`config.mk`:
```
export PLATFORM = ihp-sg13g2
export DESIGN_NAME = alu_iter_ctrl
export DESIGN_NICKNAME = d
export VERILOG_FILES = /design/src/rtl/alu_iter_ctrl.sv
export SDC_FILE = /design/constraint.sdc
export NUM_CORES = 1
export LEC_CHECK = 0
export BUFFER_PORTS_ARGS = -buffer_cell sg13g2_buf_1
export CAP_MARGIN = 10
export CORE_MARGIN = 30
export CORE_UTILIZATION = 41
export CTS_BUF_LIST = sg13g2_buf_4 sg13g2_buf_8 sg13g2_buf_16
export DETAILED_ROUTE_END_ITERATION = 7
export SYNTH_ARGS = -nofsm -noshare
export SYNTH_HDL_FRONTEND = slang
export SYNTH_SLANG_ARGS = --single-unit
```
`constraint.sdc`:
```
create_clock -name CLK -period 2.1 [get_ports CLK]
set_input_delay 0.315 -clock CLK [delete_from_list [all_inputs] [get_ports CLK]]
set_output_delay 0.315 -clock CLK [all_outputs]
set_load 0.02 [all_outputs]
```
`src/rtl/alu_iter_ctrl.sv`:
```
// Multi-cycle sequencer that borrows the shared combinational ALU one cycle at a time
// to run normalize, divide-by-subtraction and 4-bit pattern count commands.
module alu_iter_ctrl (
    input  logic       CLK,
    input  logic       RESET,
    input  logic       START,
    input  logic [1:0] CMD,
    input  logic [7:0] OPA,
    input  logic [7:0] OPB,
    input  logic [7:0] OPC,
    input  logic [3:0] PAT,
    output logic       BUSY,
    output logic       DONE,
    output logic       ERR,
    output logic [7:0] RESULT,
    output logic [7:0] COUNT,
    output logic       ALU_REQ,
    input  logic       ALU_GNT,
    output logic [2:0] ALU_OP,
    output logic [7:0] ALU_A,
    output logic [7:0] ALU_B,
    output logic       ALU_CI,
    input  logic [7:0] ALU_OUT,
    input  logic       ALU_CO
);

    localparam logic [2:0] kADD = 3'd0;
    localparam logic [2:0] kSUB = 3'd1;
    localparam logic [2:0] kSLL = 3'd4;

    localparam logic [1:0] CmdNorm = 2'd0;
    localparam logic [1:0] CmdDiv  = 2'd1;
    localparam logic [1:0] CmdPat  = 2'd2;

    typedef enum logic [1:0] {StIdle, StRun, StFin} state_e;

    state_e      state_q, state_d;
    logic [1:0]  cmd_q, cmd_d;
    logic [7:0]  r_q, r_d;        // working value: NORM shifter / DIV remainder
    logic [7:0]  d_q, d_d;        // divisor
    logic [15:0] w_q, w_d;        // pattern window, shifted right one bit per offset
    logic [3:0]  pat_q, pat_d;
    logic [7:0]  n_q, n_d;        // shift count / quotient / match count
    logic [3:0]  k_q, k_d;        // pattern offset
    logic        found_q, found_d;
    logic [7:0]  first_q, first_d;
    logic [7:0]  result_q, result_d;
    logic [7:0]  count_q, count_d;
    logic        err_q, err_d;
    logic        match;

    always_ff @(posedge CLK or posedge RESET) begin
        if (RESET) begin
            state_q  <= StIdle;
            cmd_q    <= 2'd0;
            r_q      <= 8'd0;
            d_q      <= 8'd0;
            w_q      <= 16'd0;
            pat_q    <= 4'd0;
            n_q      <= 8'd0;
            k_q      <= 4'd0;
            found_q  <= 1'b0;
            first_q  <= 8'd0;
            result_q <= 8'd0;
            count_q  <= 8'd0;
            err_q    <= 1'b0;
        end else begin
            state_q  <= state_d;
            cmd_q    <= cmd_d;
            r_q      <= r_d;
            d_q      <= d_d;
            w_q      <= w_d;
            pat_q    <= pat_d;
            n_q      <= n_d;
            k_q      <= k_d;
            found_q  <= found_d;
            first_q  <= first_d;
            result_q <= result_d;
            count_q  <= count_d;
            err_q    <= err_d;
        end
    end

    assign match = (w_q[3:0] == pat_q);

    always_comb begin
        state_d  = state_q;
        cmd_d    = cmd_q;
        r_d      = r_q;
        d_d      = d_q;
        w_d      = w_q;
        pat_d    = pat_q;
        n_d      = n_q;
        k_d      = k_q;
        found_d  = found_q;
        first_d  = first_q;
        result_d = result_q;
        count_d  = count_q;
        err_d    = err_q;
        ALU_REQ  = 1'b0;
        ALU_OP   = kADD;
        ALU_A    = 8'd0;
        ALU_B    = 8'd0;

        unique case (state_q)
            StIdle: begin
                if (START) begin
                    cmd_d    = CMD;
                    r_d      = OPA;
                    d_d      = OPC;
                    w_d      = {OPA, OPB};
                    pat_d    = PAT;
                    n_d      = 8'd0;
                    k_d      = 4'd0;
                    found_d  = 1'b0;
                    first_d  = 8'd0;
                    result_d = 8'd0;
                    count_d  = 8'd0;
                    err_d    = 1'b0;
                    state_d  = StRun;
                end
            end
            StRun: begin
                case (cmd_q)
                    CmdNorm: begin
                        ALU_REQ = 1'b1;
                        ALU_OP  = kSLL;
                        ALU_A   = r_q;
                        if (ALU_GNT) begin
                            if (r_q == 8'd0) begin
                                result_d = 8'd0;
                                count_d  = 8'd0;
                                err_d    = 1'b1;
                                state_d  = StFin;
                            end else if (r_q[7]) begin
                                result_d = r_q;
                                count_d  = n_q;
                                state_d  = StFin;
                            end else begin
                                r_d = ALU_OUT;
                                n_d = n_q + 8'd1;
                            end
                        end
                    end
                    CmdDiv: begin
                        if (d_q == 8'd0) begin
                            result_d = 8'hFF;
                            count_d  = r_q;
                            err_d    = 1'b1;
                            state_d  = StFin;
                        end else begin
                            ALU_REQ = 1'b1;
                            ALU_OP  = kSUB;
                            ALU_A   = r_q;
                            ALU_B   = d_q;
                            if (ALU_GNT) begin
                                if (!ALU_CO) begin
                                    r_d = ALU_OUT;
                                    n_d = n_q + 8'd1;
                                end else begin
                                    result_d = n_q;
                                    count_d  = r_q;
                                    state_d  = StFin;
                                end
                            end
                        end
                    end
                    CmdPat: begin
                        n_d = n_q + {7'd0, match};
                        if (match && !found_q) begin
                            found_d = 1'b1;
                            first_d = {4'd0, k_q};
                        end
                        w_d = {1'b0, w_q[15:1]};
                        k_d = k_q + 4'd1;
                        if (k_q == 4'd12) begin
                            count_d = n_q + {7'd0, match};
                            if (found_q)    result_d = first_q;
                            else if (match) result_d = {4'd0, k_q};
                            else            result_d = 8'hFF;
                            state_d = StFin;
                        end
                    end
                    default: begin
                        result_d = 8'd0;
                        count_d  = 8'd0;
                        err_d    = 1'b1;
                        state_d  = StFin;
                    end
                endcase
            end
            StFin:   state_d = StIdle;
            default: state_d = StIdle;
        endcase
    end

    assign BUSY   = (state_q != StIdle);
    assign DONE   = (state_q == StFin);
    assign ERR    = err_q;
    assign RESULT = result_q;
    assign COUNT  = count_q;
    assign ALU_CI = 1'b0;

endmodule

```
==> results of run 1 <==
critical path, stage by stage (launching register included):
cell and delay, ns:
dfrbpq_1 0.19, buf_1 0.15, nor2b_2 0.17, and2_1 0.17, buf_1 0.19, and2_1 0.13, buf_1 0.12
layout make-up:
class,instances,area [um2],area share (%)
repair buffers,122,887.2,9.990
clock inverters,6,32.66,0.3677
flip-flops and latches,74,3625,40.82
clock buffers,17,740.3,8.335
inverters,28,154.2,1.736
multi-input cells,313,3427,38.59
tie cells,2,14.52,0.1634
cell families (layout without fill, tap and decap cells):
logic type,count (synthesis),count (layout),synth area share [%]
AND/OR/NAND/NOR,151,151,18.17
multiplexers,44,44,10.40
AO/OA/AOI/OAI,111,111,14.73
other,1,2,0.09451
buffers and inverters,71,173,8.080
XOR/XNOR,7,7,1.323
flip-flops,74,74,47.21
worst max-delay path by stage:
stage / from / to / slack, ns / cells after the start
final: state_q[0] / ALU_B[2] / 0.20 / 6
after global routing: state_q[0] / ALU_B[7] / 0.08 / 6
after CTS: state_q[0] / ALU_B[2] / 0.09 / 6
after detailed placement: state_q[0] / w_q[4] / 0.51 / 7
after global placement: r_q[7] / COUNT[7] / 0.58 / 7
after floorplan: RESET / COUNT[0] / 0.29 / 1
where the power goes:
part | switching [mW] | internal [mW]
Clock | 0.477 | 1.17
Combinational | 1.38 | 0.948
Sequential | 0.305 | 2.69
flip-flops by register name, summed over array words and instances, names as in the netlist:
signal / count
RESULT: 8
d_q: 8
ERR: 1
first_q: 4
state_q: 2
cmd_q: 2
k_q: 4
pat_q: 4
r_q: 8
n_q: 8
w_q: 16
COUNT: 8
found_q: 1
Yosys cell counts (2+ instances only):
cell | number | area [um2]
nand2_1 | 36 | 261.3
nand4_1 | 6 | 65.32
a22oi_1 | 22 | 238.7
o21ai_1 | 47 | 426.4
buf_8 | 3 | 70.76
mux2_1 | 44 | 798.3
a21oi_1 | 25 | 226.8
nor4_1 | 7 | 76.20
and4_1 | 4 | 58.06
nor4_2 | 4 | 87.09
nor3_1 | 3 | 27.22
buf_4 | 6 | 87.09
a221oi_1 | 11 | 159.7
a21o_1 | 4 | 50.80
buf_2 | 13 | 117.9
nand2b_1 | 5 | 45.36
nor2b_2 | 2 | 25.40
nor2_1 | 30 | 217.7
a21oi_2 | 2 | 29.03
and3_1 | 3 | 38.10
or2_1 | 4 | 36.29
inv_1 | 27 | 147.0
nand2_2 | 3 | 32.66
nand3b_1 | 4 | 50.80
dfrbpq_1 | 74 | 3625
and2_1 | 28 | 254.0
xnor2_1 | 7 | 101.6
nand3_1 | 8 | 72.58
buf_1 | 20 | 145.2
metal layers:
layer   global-route usage [%]  vias up  wire length [um]
Metal1                       -     1856                 -
Metal2                   14.86     1721              8448
Metal3                   9.825      109              8185
Metal4                 0.09088        2               671
Metal5                       0        -                19
timing repair:
action	CTS	global route
setup endpoints to repair	0	8
hold buffers	0	0
setup buffers	0	1
==> flow_summary.toml, run 1 <==
[global_routing]
grt_antenna_before_repair = 0
grt_pass1_wl_mm = 26.88
grt.overflow.total = 0
grt_max_degree = 17
grt_pass1_vias = 3870
grtUsageTotal_pct = 6.057

[yosys]
syn_area_um2 = 7680
yosysSeqAreaShare_pct = 47.21
synth.distinct_cells = 36
avgSynthCellArea_um2 = 16.73
ys_seq_elements = 74
ys_warn_count = 1
syn_inst = 459
synth_flop_cell = "dfrbpq_1"

[clock_network]
clk_latency_ns = 0.46
clk_path_buf_depth = 2
cts_resized = 0
clkSinkCount = 74
h-tree-depth = 4
clockRootBuffer = "buf_4"
cts_tree = "done"
cts_buffers = 17
clk_pin_slew_ns = 0.04

[floorplan]
die_w_um = 196.9
coreArea_um2 = 18550
io_pins = 83
start_util_pct = 41.40
tap_cells = 0
num_rows = 36
die_area_um2 = 38760
die_height_um = 196.9

[final_layout]
final_common_cell = "buf_1"
layout.nets = 601
utilization_pct = 47.88
syn2layout_area_growth_pct = 15.64
drive_gt1_share_pct = 5.694
layout_common_cells = "buf_1 (121), dfrbpq_1 (74), o21ai_1 (47), mux2_1 (44), nand2_1 (36)"
filler_cell_count = 1084
fin_area_um2 = 8881
num_antenna_cells = 0
stdcell_count = 562

[worst_setup_path]
timing.rr.start = "state_q[0]"
regToRegEndpoint = "w_q[4]"
critPathRequiredTime_ns = 1.78
cp_max_fo = 8
arrival_ns = 1.58
cp-end-kind = "output pin"
r2r_cells = 8
reg2reg_slack_ns = 0.39
crit_path_start_kind = "flip-flop"
path_class = "flip-flop to output pin"

[detailed_routing]
drt_iter0_drc = 181
via_per_inst = 6.562
wirelength_mm = 17.32
drc = 0
ant_nets = 0
dr_total_vias = 3688
drt-wirelength-per-cell_um = 30.82
drtPass1Iterations = 4

[power_and_ir_drop]
cellPowerDensity_nw_per_um2 = 784.1
vdd_ir_drop_max_v = 0.009668
total_power_mw = 6.964
leakage_nw = 654.8

[worst_hold_path]
holdPathStages = 2
worstHoldStart = "PAT[0]"
holdPathEnd = "pat_q[0]"
min_path_type = "input port to flip-flop"

[sta]
timing.fmax_mhz = 527.1
fin_ws_ns = 0.2029
period_needed_ns = 1.897
drv_fanout = 1
post-route-period-util_pct = 90.34
worstMarginPinSlew_ns = 0.4169
rsz0062_at_grt = "no"
slew-limit-headroom_pct = 83.37
setup_tns_ns = 0
slew_viol_final = 0
hold_viol = 0
hold_ws_ns = 0.04948
finClkSkew_ns = 0.01043
setup-violations-final = 0

[place]
placed_cell_area_um2 = 8101
globalplace.congestion = 0.5218
place_inst = 538
dpl.hpwl_mm = 14.01
io_buffers = 80
dp_worst_setup_slack_ns = 0.5113

[job]
maxCapViolCount = 0

[run_status]
status = "finished with violations"
violations = "max-fanout violations"
Note: power is estimated with default switching activity, not from simulation.
==> run 2: changes to the inputs <==
--- a/config.mk
+++ b/config.mk
@@ -7,10 +7,10 @@
 export LEC_CHECK = 0
 export BUFFER_PORTS_ARGS = -buffer_cell sg13g2_buf_1
 export CAP_MARGIN = 10
-export CORE_MARGIN = 30
 export CORE_UTILIZATION = 41
 export CTS_BUF_LIST = sg13g2_buf_4 sg13g2_buf_8 sg13g2_buf_16
 export DETAILED_ROUTE_END_ITERATION = 7
+export GPL_TIMING_DRIVEN = 0
 export SYNTH_ARGS = -nofsm -noshare
 export SYNTH_HDL_FRONTEND = slang
 export SYNTH_SLANG_ARGS = --single-unit
==> flow_summary.toml, run 2 (synthesis gave the netlist of run 1 again) <==
[final_layout]
stdcell_count = 596
largest_reg_flops = 16
top_register = "w_q"
num_antenna_cells = 0
syn2layout_area_growth_pct = 21.99
fin_area_um2 = 9370
drive_gt1_share_pct = 11.07
utilization_pct = 51.95
layout_common_cells = "buf_1 (122), dfrbpq_1 (74), o21ai_1 (47), mux2_1 (44), nand2_1 (36)"
layout.nets = 635
final_common_cell = "buf_1"
filler_cell_count = 1030

[sta]
period_needed_ns = 1.995
timing.fmax_mhz = 501.3
slew-limit-headroom_pct = 86.89
rsz0062_at_grt = "no"
hold_ws_ns = 0.04043
drv_fanout = 1
setup_tns_ns = 0
post-route-period-util_pct = 94.99
setup-violations-final = 0
slew_viol_final = 0
finClkSkew_ns = 0.006115
hold_viol = 0
worstMarginPinSlew_ns = 0.3286

[detailed_routing]
route.metal3.wl_mm = 8.025
via_per_inst = 6.378
drt-wirelength-per-cell_um = 28.75
drt_iter0_drc = 259
metal4_length_um = 946
dr_total_vias = 3801
drc = 0
ant_nets = 0
wirelength_mm = 17.14
drtPass1Iterations = 4
metal2_length_mm = 8.130

[floorplan]
die_height_um = 171.9
num_rows = 35
die_w_um = 171.9
die_area_um2 = 29540
coreArea_um2 = 18040
io_pins = 83
tap_cells = 0
start_util_pct = 42.59

[power_and_ir_drop]
seq_power_share_pct = 40.1
leakage_nw = 600.8
p_int_mw = 5.109
power_frac_clock_pct = 22.5
p_sw_mw = 2.263
swShare_pct = 30.69
vdd_ir_drop_max_v = 0.02264
comb_power_share_pct = 37.4
cellPowerDensity_nw_per_um2 = 786.9

[worst_setup_path]
path_common_cell = "buf_8"
cpPeakStageDelay_ns = 0.19
reg2reg_slack_ns = 0.34
critPathRequiredTime_ns = 1.78
cp-end-kind = "output pin"
startpoint = "state_q[0]"
timing.rr.start = "cmd_q[1]"
cp_max_fo = 8
path_class = "flip-flop to output pin"
arrival_ns = 1.68
crit_path_top_delay_cell = "dfrbpq_1"
regToRegEndpoint = "r_q[3]"
r2r_cells = 12
crit_path_start_kind = "flip-flop"
cp_cell_sequence = "buf_8 -> buf_4 -> nor2b_2 -> buf_8 -> buf_4 -> buf_8 -> and3_2 -> buf_8 -> and2_1 -> buf_2"

[place]
globalplace.congestion = 0.5490
io_buffers = 80
place_inst = 575
placed_cell_area_um2 = 8522
dpl.hpwl_mm = 13.62

[global_routing]
grt_pass1_vias = 3926
grt_pass1_wl_mm = 26.61
grt.overflow.total = 0
grt_antenna_before_repair = 0
use_metal3_pct = 13.33
top_usage_layer = "Metal2"
metal2_usage_pct = 19.68
globalRoutemetal4Util_pct = 0.3232
grt_max_degree = 17
grtUsageTotal_pct = 8.166

[clock_network]
cts_hold_buffers = 0
cts_buffers = 17
clkSinkCount = 74
cts_tree = "done"
h-tree-depth = 4
clk_pin_slew_ns = 0.04
clk_path_buf_depth = 2
clk_latency_ns = 0.46
clockRootBuffer = "buf_4"

[run_status]
status = "finished with violations"
violations = "max-fanout violations"

[worst_hold_path]
min_path_type = "input port to flip-flop"
holdPathEnd = "w_q[15]"
worstHoldStart = "OPA[7]"
holdPathStages = 3

[job]
maxCapViolCount = 0
run 2: changes by cell type in the layout (fill, tap and decap cells not counted), sizes merged:
cell | previous run | this run
buf | 139 | 173
run 2: how the worst max path moves through the flow:
stage | end | slack, ns
after floorplan | COUNT[0] | 0.29
after global placement | COUNT[2] | -0.28
after detailed placement | ALU_A[1] | 0.14
after CTS | ALU_A[1] | 0.001
after global routing | ALU_A[0] | 0.01
final | ALU_A[0] | 0.11
run 2: worst max-delay path: cells and delay by family, from the launching register on:
family	cells	cell delay, ns
buf+inv	7	0.64
flops	1	0.19
simple gates	3	0.38
run 2: layout make-up:
type / count / area (um2) / share of cell area [%]
buffer: 41 / 466.3 / 4.977
sequential: 74 / 3625 / 38.69
clock inverter: 6 / 32.66 / 0.3486
tie: 2 / 14.52 / 0.1549
clock buffer: 17 / 740.3 / 7.901
inverter: 28 / 154.2 / 1.646
multi-input combinational: 313 / 3427 / 36.58
timing repair buffer: 115 / 909.0 / 9.702
run 2: per-layer routing:
metal / vias up / part of all wire [%]
Metal1: 1921 / -
Metal3: 139 / 47
Metal4: 3 / 5.5
Metal5: - / 0.19
Metal2: 1738 / 47
run 2: what timing repair did:
item / in CTS / in global routing
setup buffers: 0 / 0
setup endpoints to repair: 15 / 15
resized for setup: 15 / 5
run 2: metrics by stage:
step | setup slack [ns] | power [mW]
2_1_floorplan | 0.2893 | 4.812
3_3_place_gp | -0.2777 | 5.467
3_5_place_dp | 0.1403 | 5.640
4_1_cts | 0.001265 | 7.374
5_1_grt | 0.01148 | 7.773
6_report | 0.1053 | 7.373
run 2: power groups by stage:
stage               clock network (mW)  registers, mW  logic [mW]
global placement                     0           2.97        2.49
floorplan                            0           2.96        1.85
detailed placement                   0           2.98        2.66
global route                      1.74           3.01        3.02
finish                            1.66           2.96        2.76
CTS                               1.68           2.96        2.73
==> run 3: changes to the inputs <==
==> constraint.sdc (replaced) <==
create_clock -name CLK -period 1.6 [get_ports CLK]
set_input_delay 0.16 -clock CLK [delete_from_list [all_inputs] [get_ports CLK]]
set_output_delay 0.16 -clock CLK [all_outputs]
set_load 0.02 [all_outputs]
==> flow_summary.toml, run 3 (synthesis gave the netlist of run 1 again) <==
[sta]
worstMarginPinSlew_ns = 0.3318
hold_viol = 0
setup-violations-final = 8
post-route-period-util_pct = 103.1
period_needed_ns = 1.649
slew-limit-headroom_pct = 86.77
finClkSkew_ns = 0.01209
timing.fmax_mhz = 606.5
fin_ws_ns = -0.04882
setup_tns_ns = -0.3344
rsz0062_at_grt = "yes"
slew_viol_final = 0
drv_fanout = 1
hold_ws_ns = 0.05690

[detailed_routing]
drc = 0
drt_iter0_drc = 369
dr_total_vias = 4237
drt-wirelength-per-cell_um = 28.70
drtPass1Iterations = 5
wirelength_mm = 19.11
ant_nets = 0
via_per_inst = 6.362

[final_layout]
layout_common_cells = "buf_1 (137), dfrbpq_1 (63), o21ai_1 (47), mux2_1 (44), dlygate4sd3_1 (39)"
drive_gt1_share_pct = 15.77
layout.nets = 705
multiInputGateArea_um2 = 3458
num_antenna_cells = 0
seq_area_um2 = 3645
largest_reg_flops = 16
filler_cell_count = 917
syn2layout_area_growth_pct = 37.26
final_common_cell = "buf_1"
top_register = "w_q"
utilization_pct = 58.45

[job]
maxCapViolCount = 0

[worst_setup_path]
crit_path_top_delay_cell = "nor4_2"
arrival_ns = 1.49
critPathRequiredTime_ns = 1.44
regToRegEndpoint = "RESULT[1]"
path_class = "flip-flop to output pin"
cp_cell_sequence = "nor4_2 -> nand3_1 -> and3_2 -> buf_8 -> and2_1 -> buf_8"
critPathBufInv = 2
path_common_cell = "buf_8"
crit_path_start_kind = "flip-flop"
cpPeakStageDelay_ns = 0.21
cp_max_fo = 8
r2r_cells = 10
timing.rr.start = "d_q[2]"
reg2reg_slack_ns = 0.03
path_delay_family = "simple AND/OR/NAND/NOR gates"
cp-end-kind = "output pin"

[floorplan]
die_height_um = 171.9
num_rows = 35
die_w_um = 171.9
io_pins = 83
start_util_pct = 42.59
tap_cells = 0
coreArea_um2 = 18040
die_area_um2 = 29540

[power_and_ir_drop]
vdd_ir_drop_max_v = 0.01126
p_sw_mw = 3.168
total_power_mw = 10.28
p_int_mw = 7.111
seq_power_share_pct = 38.2
comb_power_share_pct = 40.6
cellPowerDensity_nw_per_um2 = 975.1
swShare_pct = 30.82
power_frac_clock_pct = 21.3
leakage_nw = 563.7

[clock_network]
cts_buffers = 17
h-tree-depth = 4
clkSinkCount = 74
clockRootBuffer = "buf_4"
clk_latency_ns = 0.47
clk_pin_slew_ns = 0.04
cts_tree = "done"
clk_path_buf_depth = 2

[global_routing]
grt_pass1_wl_mm = 29.19
grt_antenna_before_repair = 0
grtUsageTotal_pct = 8.880
grt_max_degree = 17
grt_pass1_vias = 4173
grt.overflow.total = 0

[worst_hold_path]
worstHoldStart = "ALU_GNT"
holdPathEnd = "ERR"
min_path_type = "input port to flip-flop"
holdPathStages = 5

[run_status]
violations = "max-fanout violations, negative setup slack"
status = "finished with violations"

[place]
dpl.hpwl_mm = 13.82
io_buffers = 80
globalplace.congestion = 0.5454
[run 3: changes by cell type in the layout (fill, tap and decap cells not counted), sizes merged]
cell | previous run | this run
buf | 173 | 204
dlygate4sd3 | 0 | 39
[run 3: repair_timing]
action,in CTS,in global routing
endpoints found under the setup margin,63,59
resized for setup,49,34
setup buffers,12,23
hold buffers,39,0
pin swaps,1,8
endpoints found under the hold margin,37,0
[run 3: metrics by stage]
stage	std cells	setup WS (ns)	cell area, um2
2_1_floorplan	460	0.3797	7689
3_3_place_gp	540	0.2221	8270
3_5_place_dp	576	-0.2249	8531
4_1_cts	647	-0.09417	10250
5_1_grt	666	-0.1301	10540
6_report	666	-0.04882	10540
[run 3: power by group through the flow]
stage / registers [mW] / clock network [mW] / logic (mW)
after floorplan: 3.88 / 0 / 2.43
after global placement: 3.89 / 0 / 3.28
after detailed placement: 3.91 / 0 / 3.51
after CTS: 3.90 / 2.21 / 3.94
after global routing: 3.99 / 2.30 / 4.52
final: 3.92 / 2.19 / 4.17
[run 3: worst max path at each step]
stage,endpoint,start,cells after the start
2_1_floorplan,COUNT[0],r_q[7],9
3_3_place_gp,ALU_A[6],state_q[0],8
3_5_place_dp,ALU_A[4],state_q[0],11
4_1_cts,ALU_A[4],state_q[0],9
5_1_grt,ALU_A[3],d_q[6],6
6_report,ALU_A[3],d_q[2],6
[run 3: final cells by class]
class | instances | share of cell area, %
sequential | 74 | 34.58
clock buffer | 17 | 7.022
inverter | 28 | 1.532
timing repair buffer | 188 | 19.07
multi-input combinational | 313 | 32.81
buffer | 38 | 4.544
clock inverter | 6 | 0.3098
tie | 2 | 0.1377
[run 3: tightest hold or removal path: cells and delay by family]
kind | cells | cell delay, ns
buffers and inverters | 2 | 0.11
AND/OR/NAND/NOR | 1 | 0.05
AO/OA/AOI/OAI | 2 | 0.17
[run 3: metal layers]
layer | vias up | wire length [um] | GRT usage (%)
Metal3 | 226 | 8468 | 13.96
Metal2 | 1939 | 9250 | 22.21
Metal5 | - | 31 | 0
Metal4 | 6 | 1362 | 0.2308
Metal1 | 2066 | - | -
